$ cat src/rtl/cache_types_pkg.sv
// rtl/cache_types_pkg.sv - shared types and line width for the L1/pmem arbitration path
package cache_types_pkg;

    localparam int LINE_WIDTH = 256;

    typedef enum logic [1:0] {
        IDLE,
        SERVE_I,
        SERVE_D,
        DRAIN
    } arb_state_t;

    typedef enum logic {
        REQ_I,
        REQ_D
    } requester_t;

endpackage

$ cat src/rtl/rr_arbiter2.sv
// rtl/rr_arbiter2.sv - two-input round-robin grant with a last_grant register
module rr_arbiter2
    import cache_types_pkg::*;
(
    input  logic       clk,
    input  logic       rst,
    input  logic       req_i,
    input  logic       req_d,
    input  logic       update_en,
    output requester_t grant,
    output logic       grant_valid
);

    requester_t last_grant;

    assign grant_valid = req_i | req_d;

    // On a conflict the side that did not win last time gets the line port.
    always_comb begin
        grant = REQ_I;
        if (req_i && req_d) begin
            grant = (last_grant == REQ_I) ? REQ_D : REQ_I;
        end else if (req_d) begin
            grant = REQ_D;
        end
    end

    always_ff @(posedge clk) begin
        if (rst) begin
            last_grant <= REQ_D;
        end else if (update_en && grant_valid) begin
            last_grant <= grant;
        end
    end

endmodule

$ cat src/rtl/cache_mem_arbiter.sv
// rtl/cache_mem_arbiter.sv - shares the pmem line port between the L1 icache and dcache
module cache_mem_arbiter #(
    parameter int ADDR_WIDTH = 32,
    parameter int LINE_WIDTH = cache_types_pkg::LINE_WIDTH
) (
    input  logic                  clk,
    input  logic                  rst,
    input  logic                  i_read,
    input  logic [ADDR_WIDTH-1:0] i_addr,
    output logic [LINE_WIDTH-1:0] i_rdata,
    output logic                  i_resp,
    input  logic                  d_read,
    input  logic                  d_write,
    input  logic [ADDR_WIDTH-1:0] d_addr,
    input  logic [LINE_WIDTH-1:0] d_wdata,
    output logic [LINE_WIDTH-1:0] d_rdata,
    output logic                  d_resp,
    output logic                  pmem_read,
    output logic                  pmem_write,
    output logic [ADDR_WIDTH-1:0] pmem_addr,
    output logic [LINE_WIDTH-1:0] pmem_wdata,
    input  logic [LINE_WIDTH-1:0] pmem_rdata,
    input  logic                  pmem_resp,
    output logic [31:0]           i_grant_count,
    output logic [31:0]           d_grant_count,
    output logic [31:0]           conflict_count
);

    import cache_types_pkg::*;

    arb_state_t state;
    requester_t grant;
    logic       grant_valid;
    logic       d_req;

    assign d_req = d_read | d_write;

    rr_arbiter2 u_rr (
        .clk         (clk),
        .rst         (rst),
        .req_i       (i_read),
        .req_d       (d_req),
        .update_en   (state == IDLE),
        .grant       (grant),
        .grant_valid (grant_valid)
    );

    assign i_rdata = pmem_rdata;
    assign d_rdata = pmem_rdata;

    // Gated by rst so a response landing on the reset cycle is dropped.
    assign i_resp = !rst && (state == SERVE_I) && pmem_resp;
    assign d_resp = !rst && (state == SERVE_D) && pmem_resp;

    always_ff @(posedge clk) begin
        if (rst) begin
            state          <= IDLE;
            pmem_read      <= 1'b0;
            pmem_write     <= 1'b0;
            pmem_addr      <= '0;
            pmem_wdata     <= '0;
            i_grant_count  <= '0;
            d_grant_count  <= '0;
            conflict_count <= '0;
        end else begin
            case (state)
                IDLE: begin
                    if (grant_valid) begin
                        if (i_read && d_req) begin
                            conflict_count <= conflict_count + 32'd1;
                        end
                        if (grant == REQ_I) begin
                            state      <= SERVE_I;
                            pmem_read  <= 1'b1;
                            pmem_write <= 1'b0;
                            pmem_addr  <= i_addr;
                            pmem_wdata <= '0;
                        end else begin
                            // A write wins over a simultaneous (illegal) read.
                            state      <= SERVE_D;
                            pmem_read  <= !d_write;
                            pmem_write <= d_write;
                            pmem_addr  <= d_addr;
                            pmem_wdata <= d_wdata;
                        end
                    end
                end
                SERVE_I: begin
                    if (pmem_resp) begin
                        state         <= DRAIN;
                        pmem_read     <= 1'b0;
                        pmem_write    <= 1'b0;
                        i_grant_count <= i_grant_count + 32'd1;
                    end
                end
                SERVE_D: begin
                    if (pmem_resp) begin
                        state         <= DRAIN;
                        pmem_read     <= 1'b0;
                        pmem_write    <= 1'b0;
                        d_grant_count <= d_grant_count + 32'd1;
                    end
                end
                default: begin
                    state      <= IDLE;
                    pmem_read  <= 1'b0;
                    pmem_write <= 1'b0;
                end
            endcase
        end
    end

endmodule

$ cat config.mk
export PLATFORM = ihp-sg13g2
export DESIGN_NAME = cache_mem_arbiter
export DESIGN_NICKNAME = d
export VERILOG_FILES = /design/src/rtl/cache_types_pkg.sv /design/src/rtl/rr_arbiter2.sv /design/src/rtl/cache_mem_arbiter.sv
export SDC_FILE = /design/constraint.sdc
export NUM_CORES = 1
export LEC_CHECK = 0
export BUFFER_PORTS_ARGS = -buffer_cell sg13g2_buf_2
export CAP_MARGIN = 15
export CORE_AREA = 18 18 493 496
export DETAILED_ROUTE_END_ITERATION = 12
export DIE_AREA = 0 0 511 514
export PLACE_DENSITY = 0.4
export RECOVER_POWER = 50
export SKIP_LAST_GASP = 1
export SYNTH_ARGS = -nofsm -noshare
export SYNTH_HDL_FRONTEND = slang
export SYNTH_SLANG_ARGS = --single-unit
$ cat constraint.sdc
create_clock -name clk -period 1.5 [get_ports clk]
set_input_delay 0.15 -clock clk [delete_from_list [all_inputs] [get_ports clk]]
set_output_delay 0.15 -clock clk [all_outputs]
set_load 0.005 [all_outputs]
==> summary.txt, run 1 <==
Status
  – Status: finished, final reports clean

Power
  – PD cells: 574 mW/mm^2
  – Leak: 11.3 uW
  – Max VDD drop: 12.3 mV

Clock network
  – Num CTS Buffers: 59
  – Clock sink count: 389
  – CTS tree: built
  – Worst-path clk slew: 30 ps
  – Root Buffer: buf_16
  – Max clock buf depth: 3
  – Worst-Skew Late Latency: 310 ps
  – CTS H-tree depth: 3

Drt
  – Max Used Layer: Metal5
  – Post-route ant nets: 0
  – DRC errors left: 0
  – Wl on Metal2: 64700 microns
  – Vias per inst: 5.43
  – Routed len/inst: 43.0 microns
  – Drt first-iter violations: 758
  – Routed wire length: 147000 microns
  – Routed via count: 18.6k
  – DR WL Metal4: 6830 microns
  – DRT Pass-1 Iters: 4
  – Metal3 WL post-DR: 72600 microns

Critical path
  – Largest stage delay, worst path: 230 ps
  – CP cell instances: nand3b_1 -> buf_2 -> nor4_2 -> buf_2 -> nand4_1 -> xnor2_1 -> nor2b_1
  – Reg-to-reg startpoint: state[0]
  – Crit path capture type: register
  – Crit-path most repeated cell: buf_2
  – Critical path fanouts, max: 8
  – Slowest cell on crit path: dfrbpq_1
  – Reg2reg setup slack: 150 ps
  – Critical path data arrival time: 1530 ps
  – Required @ worst endpoint: 1680 ps
  – Type of origin of the critical path: register
  – WS Path Type: register to register
  – Critical Path Start: state[0]

Placed design
  – Place WS: -98.5 ps
  – IO buf count: 713
  – GPL Wtd Cong: 0.553
  – Post-DP HPWL: 123000 microns

Global routing
  – Tot GR Track Use: 6.93%
  – Initial antenna violation count: 2
  – First-pass GRT wire length: 195000 microns
  – Grt total ovfl: 0
  – Vias in the first global route: 20.0k
  – Largest net degree at the start of global routing: 9

Synthesis
  – Synth Area per Inst: 15.3 sq um
  – Yosys top cell by area: dfrbpq_1
  – Top FF cell, synth: dfrbpq_1
  – Mapped Cells: 2358
  – Top cells by area, synth: dfrbpq_1 (53%), buf_1 (12%), nand3_1 (7.4%)
  – Register area share after synthesis: 52.8%
  – Cell variety after synth: 31
  – Yosys top cell area share: 52.8%
  – Synth Register Bits: 389
  – YS warnings: 1
  – Mapped cell area: 0.0361 sq mm

STA
  – Pins over their fanout limit: 0
  – Setup Viol. Count Final: 0
  – WHS: 72.6 ps
  – Final Slew Violations: 0
  – Clock skew: 10.7 ps
  – Least-Margin Pin Slew: 427 ps
  – Post-layout min period: 1350 ps
  – Fin. Hold Viols: 0
  – Max Fclk: 0.741 GHz
  – Post-route worst setup slack: 151 ps
  – Slew HR: 83.0%
  – RSZ-0062 raised after global routing: false
  – Fin crit share: 89.9%

Layout
  – Sequential cell area: 0.0191 sq mm
  – Share of cells above drive strength 1: 22.8%
  – Layout area overhead: 39.8%
  – Final nets: 3988
  – Multi-input gate area: 0.0119 sq mm
  – Number of fill cells: 15.9k

Flow run
  – Max_cap viols: 0

Floorplan
  – IO Pins: 1482
  – Core area: 0.226 sq mm
  – Num tapcells: 0
  – Die ar.: 0.263 sq mm
  – Die height: 514 microns
  – Die Width: 511 microns
  – Row count: 126
  – Initial Utilization: 16.0%

Hold path
  – Hold path startpoint: d_wdata[214]
  – Worst hold path type: input pin to register
registers in the layout, summed over array words and instances (netlist names):
signal,count
conflict_count,32
d_grant_count,32
i_grant_count,32
pmem_addr,32
pmem_read,1
pmem_wdata,256
pmem_write,1
state,2
u_rr.last_grant,1
final timing paths:
kind                                     endpoint  cells past startpoint
worst max-delay path            d_grant_count[26]                      7
worst min-delay path              pmem_wdata[214]                      3
worst max register to register  d_grant_count[26]                      7
worst min register to register     pmem_wdata[94]                      2
layout by cell type, fill, tap and decap left out, types with 13 or more instances in the layout:
master         instances
nor2_1               158
and2_1                13
buf_2                641
nand3_1              294
buf_8                 46
dfrbpq_1             389
dlygate4sd3_1        248
xnor2_1               18
nor3_1                37
nand4_1               33
o21ai_1               19
a21oi_1              273
xor2_1                62
mux2_1                34
nand2_1              283
tiehi                389
or3_1                 14
buf_1                328
buf_16                68
layer usage:
| metal | vias up | track usage (%) |
|---|---|---|
| Metal2 | 8752 | 13.6 |
| Metal5 | - | 0.475 |
| Metal4 | 50 | 1.28 |
| Metal3 | 418 | 12.5 |
| Metal1 | 9348 | - |
power by group:
part           switching [uW]  internal [uW]
Clock                    3520           6440
Sequential                225          14900
Combinational            2060           1810
synthesized netlist by cell type (18+ instances only):
cell        n
buf_1     617
nand2_1   284
xor2_1     62
a21oi_1   273
o21ai_1    19
xnor2_1    18
mux2_1     34
nor3_1     37
nand3_1   294
dfrbpq_1  389
nor2_1    158
nand4_1    33
buf_2      51
metrics by stage:
stage / power (uW) / cell area, sq um / cells / utilization, % / TNS [ps]
floorplan: 16900 / 38900 / 2746 / - / 0
global placement: 18800 / 43500 / 3089 / 19.2 / 0
detailed placement: 18800 / 43500 / 3094 / 19.2 / -2530
CTS: 29300 / 50600 / 3410 / 22.4 / 0
global route: 30000 / 50400 / 3417 / 22.3 / 0
finish: 28900 / 50400 / 3417 / 22.3 / 0
worst max-delay path: cells and delay by family, from the launching register on:
kind,cells,cell delay [ps]
xor gates and xnor gates,1,90
buffers and inverters,2,330
and+or+nand+nor,4,590
DFF,1,230
kinds of logic (layout without fill, tap and decap cells):
group / Yosys count / after routing / share of synthesized area, %
xor gates and xnor gates: 80 / 80 / 3.22
buffers and inverters: 686 / 1354 / 14.2
other: 1 / 392 / 0.0201
DFF: 389 / 389 / 52.8
muxes: 34 / 34 / 1.71
AOI/OAI and AO/OA: 296 / 296 / 7.49
and+or+nand+nor: 872 / 872 / 20.5
timing repair:
action	4_1_cts	5_1_grt
resized for setup	0	7
hold buffers	247	1
endpoints found under the setup margin	0	37
endpoints found under the hold margin	247	1
setup buffers	0	3
cell type report:
class / instances / area share, %
Multi-Input combinational cell: 1282 / 23.6
Timing Repair Buffer: 1275 / 26.9
Clock inverter: 2 / 0.0216
Tie cell: 389 / 5.60
Antenna cell: 3 / 0.0324
Sequential cell: 389 / 37.8
Clock buffer: 67 / 5.99
Inverter: 10 / 0.108
No activity file was read; power rests on OpenSTA's default activity.
==> inputs of run 2 (changes only) <==
--- a/config.mk
+++ b/config.mk
@@ -7,10 +7,10 @@
 export LEC_CHECK = 0
 export BUFFER_PORTS_ARGS = -buffer_cell sg13g2_buf_2
 export CAP_MARGIN = 15
-export CORE_AREA = 18 18 493 496
+export CORE_AREA = 18 18 487 490
 export DETAILED_ROUTE_END_ITERATION = 12
-export DIE_AREA = 0 0 511 514
-export PLACE_DENSITY = 0.4
+export DIE_AREA = 0 0 505 508
+export PLACE_DENSITY = 0.42
 export RECOVER_POWER = 50
 export SKIP_LAST_GASP = 1
 export SYNTH_ARGS = -nofsm -noshare
==> constraint.sdc (replaced) <==
create_clock -name clk -period 1.1 [get_ports clk]
set_input_delay 0.11 -clock clk [delete_from_list [all_inputs] [get_ports clk]]
set_output_delay 0.11 -clock clk [all_outputs]
set_load 0.005 [all_outputs]
==> summary.txt, run 2 (same netlist as run 1, synthesis figures left out) <==
STA
  – RSZ-0062 raised after global routing: true
  – Max Fclk: 0.790 GHz (+6.6%)
  – Post-Route Setup TNS: -8270 ps (-8270 ps)
  – Slew HR: 89.3% (+6.4 points)
  – Setup Viol. Count Final: 130 (+130)
  – Fin crit share: 115% (+25 points)
  – Final Slew Violations: 0 (unchanged)
  – Post-layout min period: 1270 ps (-83.8 ps)
  – Post-route worst setup slack: -165 ps (-316 ps)
  – Least-Margin Pin Slew: 267 ps (-160 ps)
  – Clock skew: 8.76 ps (-1.95 ps)
  – Fin. Hold Viols: 0 (unchanged)
  – Pins over their fanout limit: 0 (unchanged)

Floorplan
  – Row count: 124 (-1.6%)
  – IO Pins: 1482 (unchanged)
  – Initial Utilization: 16.4% (+0.47 points)
  – Num tapcells: 0 (unchanged)
  – Die height: 508 microns (-1.2%)
  – Die ar.: 0.257 sq mm (-2.3%)
  – Core area: 0.220 sq mm (-2.9%)
  – Die Width: 505 microns (-1.2%)

Layout
  – Most frequent cells in the layout: buf_2 (790), tiehi (389), dfrbpq_1 (375)
  – Non-Filler Instances: 3576 (+4.7%)
  – Final core occ: 24.9% (+2.6 points)
  – Largest Register: pmem_wdata
  – Number of flip-flops in the largest register: 256 (unchanged)
  – Most common cell after layout, fill and taps aside: buf_2
  – Share of cells above drive strength 1: 31.0% (+8.3 points)
  – Antenna Cells: 0 (-3)
  – Final Instance Area: 0.0547 sq mm (+8.6%)
  – Number of fill cells: 15.1k (-5.2%)
  – Layout area overhead: 51.7%
  – Final nets: 4152 (+4.1%)

Drt
  – Routed len/inst: 40.4 microns (-5.9%)
  – Post-route ant nets: 0 (unchanged)
  – Routed via count: 19.0k (+2.1%)
  – DRT Pass-1 Iters: 4 (unchanged)
  – Routed wire length: 145000 microns (-1.5%)
  – Vias per inst: 5.30 (-2.4%)
  – Drt first-iter violations: 683 (-9.9%)
  – DRC errors left: 0 (unchanged)

Critical path
  – Critical path data arrival time: 1440 ps (-90 ps)
  – Critical path fanouts, max: 7 (-1)
  – Crit path max-delay family: simple AND/OR/NAND/NOR gates
  – R2R depth: 8 (+1)
  – Stages on worst setup path: 8 (+1)
  – Required @ worst endpoint: 1270 ps (-410 ps)
  – Crit path capture type: register
  – Slowest cell on crit path: dfrbpq_2
  – Largest stage delay, worst path: 200 ps (-30 ps)
  – WP buf/inv: 3 (+1)
  – Type of origin of the critical path: register
  – CP cell instances: buf_2 -> or2_1 -> nor4_2 -> buf_8 -> buf_4 -> nand4_1 -> xor2_1 -> nor2_1
  – WS Path Type: register to register

Power
  – PD cells: 744 mW/mm^2 (+30%)
  – Max VDD drop: 33.6 mV (+170%)
  – Leak: 10.7 uW (-4.9%)

Global routing
  – Grt total ovfl: 0 (unchanged)
  – Initial antenna violation count: 2 (unchanged)
  – Vias in the first global route: 20.2k (+1.1%)
  – Tot GR Track Use: 6.99% (+0.058 points)
  – Largest net degree at the start of global routing: 9 (unchanged)
  – First-pass GRT wire length: 192000 microns (-1.1%)

Hold path
  – Worst Hold Path Cells: 3 (unchanged)
  – Worst hold path type: input pin to register

Status
  – Status: finished, violations left
  – Failing checks: setup timing

Placed design
  – IO buf count: 713 (unchanged)
  – Number of instances in the placed design: 3232 (+4.5%)
  – GPL Wtd Cong: 0.627 (+13%)
  – Post-DP HPWL: 121000 microns (-1.7%)
  – Placed Instance Area: 0.0454 sq mm (+4.3%)

Clock network
  – Clock sink count: 389 (unchanged)
  – Worst-path clk slew: 30 ps (about the same)
  – CTS H-tree depth: 3 (unchanged)
  – CTS tree: built
  – Max clock buf depth: 3 (unchanged)
  – Root Buffer: buf_16
  – Num CTS Buffers: 58 (-1.7%)
  – Worst-Skew Late Latency: 310 ps (about the same)

Flow run
  – Max_cap viols: 0 (unchanged)
-- run 2: routing by layer --
metal   part of all wire, %  up-vias  GRT usage [%]  wire length (microns)
Metal5                  1.8        -          0.481                   2660
Metal3                   49      385           12.4                  70200
Metal1                    -     9683              -                      -
Metal4                  3.4       40           1.01                   4940
Metal2                   46     8859           14.2                  66900
-- run 2: area by class of cell --
cell class | count | area, sq um | share of cell area [%]
clock buffer | 66 | 2970 | 5.43
sequential | 389 | 19100 | 34.9
timing repair buffer | 1440 | 17700 | 32.3
multi-input combinational | 1282 | 12100 | 22.2
tie | 389 | 2820 | 5.16
inverter | 10 | 54.4 | 0.0995
-- run 2: power breakdown --
part | switching [uW] | internal [uW]
combinational | 3030 | 3680
clock | 4770 | 8650
sequential | 311 | 20300
-- run 2: repair_timing --
| action | in CTS | in global routing |
|---|---|---|
| pin swaps | 123 | 140 |
| hold endpoints to repair | 242 | 0 |
| gates resized for setup | 153 | 121 |
| hold buffers | 242 | 0 |
| setup buffers | 17 | 27 |
| endpoints found under the setup margin | 374 | 376 |
-- run 2: path summary, 6_finish.rpt --
check	startpoint	to	slack, ps
worst max-delay path	state[0]	conflict_count[30]	-170
worst min-delay path	d_wdata[212]	pmem_wdata[212]	50
worst max register to register	state[0]	conflict_count[30]	-170
worst min register to register	pmem_wdata[249]	pmem_wdata[249]	290
-- run 2: stage by stage --
stage	hold WS [ps]	power, uW	setup WS, ps
6_report	45.2	40700	-165
5_1_grt	10.1	42100	-282
4_1_cts	0.865	40700	-183
3_5_place_dp	220	26000	-748
3_3_place_gp	220	26000	-543
2_1_floorplan	224	23000	-84.2
-- run 2: worst min-delay path, stage by stage --
cell	delay, ps
buf_2	90
nand3_1	50
a21oi_1	60
==> inputs of run 3 (changes only) <==
--- a/config.mk
+++ b/config.mk
@@ -7,10 +7,11 @@
 export LEC_CHECK = 0
 export BUFFER_PORTS_ARGS = -buffer_cell sg13g2_buf_2
 export CAP_MARGIN = 15
-export CORE_AREA = 18 18 487 490
+export CORE_AREA = 18 18 482 485
+export CTS_BUF_LIST = sg13g2_buf_8
 export DETAILED_ROUTE_END_ITERATION = 12
-export DIE_AREA = 0 0 505 508
-export PLACE_DENSITY = 0.42
+export DIE_AREA = 0 0 500 503
+export PLACE_DENSITY = 0.43
 export RECOVER_POWER = 50
 export SKIP_LAST_GASP = 1
 export SYNTH_ARGS = -nofsm -noshare
==> summary.txt, run 3 (same netlist as run 1, synthesis figures left out) <==
Global routing
  – GR Util Metal4: 0.811% (-0.20 points)
  – Metal3 usage: 12.4% (-0.023 points)
  – Metal2 global-route usage: 14.2% (-0.020 points)
  – Largest net degree at the start of global routing: 9 (unchanged)
  – First-pass GRT wire length: 189000 microns (-1.6%)
  – GR peak layer: Metal2
  – Grt total ovfl: 0 (unchanged)
  – Tot GR Track Use: 6.95% (-0.040 points)
  – Vias in the first global route: 20.7k (+2.3%)
  – Initial antenna violation count: 3 (+1)

Layout
  – Largest Register: pmem_wdata
  – Antenna Cells: 0 (unchanged)
  – Most common cell after layout, fill and taps aside: buf_2
  – Non-Filler Instances: 3647 (+2.0%)
  – Number of flip-flops in the largest register: 256 (unchanged)
  – Final Instance Area: 0.0562 sq mm (+2.7%)
  – Most frequent cells in the layout: buf_2 (777), tiehi (389), dfrbpq_1 (376)
  – Share of cells above drive strength 1: 31.9% (+0.85 points)
  – Final nets: 4219 (+1.6%)
  – Final core occ: 26.1% (+1.1 points)
  – Layout area overhead: 55.8%

Drt
  – DRT Pass-1 Iters: 4 (unchanged)
  – Drt first-iter violations: 870 (+27%)
  – Routed len/inst: 38.9 microns (-3.8%)
  – Routed via count: 19.3k (+1.5%)
  – Metal3 WL post-DR: 68600 microns (-2.3%)
  – DRC errors left: 0 (unchanged)
  – Post-route ant nets: 0 (unchanged)
  – Wl on Metal2: 66100 microns (-1.2%)
  – DR WL Metal4: 4160 microns (-16%)
  – Routed wire length: 142000 microns (-1.9%)
  – Vias per inst: 5.28 (-0.47%)

Critical path
  – Reg-to-reg startpoint: state[1]
  – Critical path data arrival time: 1470 ps (+30 ps)
  – Reg2reg setup slack: -150 ps (+20 ps)
  – R2R depth: 8 (unchanged)
  – Required @ worst endpoint: 1320 ps (+50 ps)
  – Critical path fanouts, max: 6 (-1)
  – Crit path capture type: register
  – Type of origin of the critical path: register
  – WS Path Type: register to register
  – Reg2reg end: i_grant_count[9]
  – Critical Path Start: state[1]

Placed design
  – Placed Instance Area: 0.0454 sq mm (unchanged)
  – Number of instances in the placed design: 3231 (-0.031%)
  – Post-DP HPWL: 117000 microns (-3.2%)
  – GPL Wtd Cong: 0.586 (-6.5%)
  – IO buf count: 713 (unchanged)

Clock network
  – Worst-Skew Late Latency: 350 ps (+40 ps)
  – Max clock buf depth: 3 (unchanged)
  – Clock sink count: 389 (unchanged)
  – Worst-path clk slew: 40 ps (about the same)
  – Root Buffer: buf_8
  – CTS H-tree depth: 3 (unchanged)
  – Num CTS Buffers: 59 (+1.7%)
  – CTS tree: built

Floorplan
  – Initial Utilization: 16.7% (+0.30 points)
  – Core area: 0.216 sq mm (-1.8%)
  – Die ar.: 0.252 sq mm (-2.0%)
  – Row count: 123 (-0.81%)
  – Num tapcells: 0 (unchanged)
  – IO Pins: 1482 (unchanged)
  – Die height: 503 microns (-0.98%)
  – Die Width: 500 microns (-0.99%)

Hold path
  – Worst Hold Path Cells: 4 (+1)
  – Hold path endpoint: pmem_addr[18]
  – Worst hold path type: input pin to register
  – Hold path startpoint: i_addr[18]

STA
  – WHS: 60.8 ps (+15.6 ps)
  – Clock skew: 12.2 ps (+3.45 ps)
  – Fin. Hold Viols: 0 (unchanged)
  – RSZ-0062 raised after global routing: true
  – Final Slew Violations: 0 (unchanged)
  – Post-route worst setup slack: -149 ps (+16.4 ps)
  – Post-layout min period: 1250 ps (-16.4 ps)
  – Pins over their fanout limit: 0 (unchanged)
  – Slew HR: 92.0% (+2.6 points)
  – Setup Viol. Count Final: 248 (+91%)
  – Fin crit share: 114% (-1.5 points)
  – Least-Margin Pin Slew: 201 ps (-65.9 ps)
  – Max Fclk: 0.801 GHz (+1.3%)

Flow run
  – Max_cap viols: 0 (unchanged)

Power
  – PD cells: 662 mW/mm^2 (-11%)
  – Switch Pwr: 7620 uW (-6.0%)
  – Leak: 10.4 uW (-2.8%)
  – Clock share of power: 22.4% (-11 points)
  – Sw Share: 20.5% (+0.56 points)
  – Comb power frac: 22.3% (+5.8 points)
  – Max VDD drop: 9.73 mV (-71%)
  – Sequential power share: 55.2% (+4.6 points)
  – Internal power: 29600 uW (-9.2%)

Status
  – Failing checks: setup timing
  – Status: finished, violations left
-- run 3: cell types whose count changed in the layout (fill, tap and decap cells not counted), moves of 8 or more --
| cell | change |
|---|---|
| buf_4 | -14 |
| nand2_2 | +17 |
| buf_1 | +8 |
| buf_2 | -13 |
| nand2_1 | -17 |
| dlygate4sd3_1 | +41 |
| buf_8 | +48 |
| nor2_1 | -16 |
| nor2_2 | +16 |
-- run 3: cell type report --
type                       instances  area [sq um]
clock buffer                      65          1530
multi-input combinational       1282         12200
inverter                          10          54.4
tie                              389          2820
clock inverter                     6          41.7
fill                           14700        159000
sequential                       389         19100
timing repair buffer            1506         20400
-- run 3: power groups by stage --
stage / Sequential [uW] / Combinational [uW] / Clock (uW)
floorplan: 20700 / 2350 / 0
global placement: 20700 / 5230 / 0
detailed placement: 20800 / 5220 / 0
CTS: 20600 / 7410 / 8660
global route: 20600 / 8890 / 9190
finish: 20600 / 8320 / 8350
-- run 3: how the worst max path moves through the flow --
stage                        endpoint  slack, ps  cells after the start
detailed placement     pmem_wdata[33]       -550                     10
floorplan           d_grant_count[31]        -80                      5
global route          pmem_wdata[245]       -250                      9
global placement        pmem_addr[29]       -380                     10
CTS                 d_grant_count[31]       -160                      7
finish               i_grant_count[9]       -150                      8
-- run 3: routing by layer --
metal	vias to the layer above	share of wire (%)
Metal2	8966	47
Metal5	-	2.2
Metal3	386	48
Metal1	9844	-
Metal4	56	2.9
-- run 3: timing repair --
action                                  CTS  global route
hold endpoints to repair                268             5
hold buffers                            277             6
setup buffers                            35            43
endpoints found under the setup margin  372           383
pin swaps                               173           294
resized for setup                       241           171
-- run 3: worst max-delay path, stage by stage, from the launching register on --
cell and delay, ps:
dfrbpq_2 210, nand3b_1 140, buf_2 120, nor3_2 180, buf_2 150, buf_1 80, nand3_1 90, xor2_1 110
nor2_1 50
-- run 3: through the flow --
stage	worst slack [ps]	total power, uW	TNS [ps]
final	-149	37200	-9960
after global routing	-250	38700	-56850
after CTS	-156	36600	-25800
after detailed placement	-552	26000	-101980
after global placement	-379	26000	-91750
after floorplan	-84.2	23000	-2080
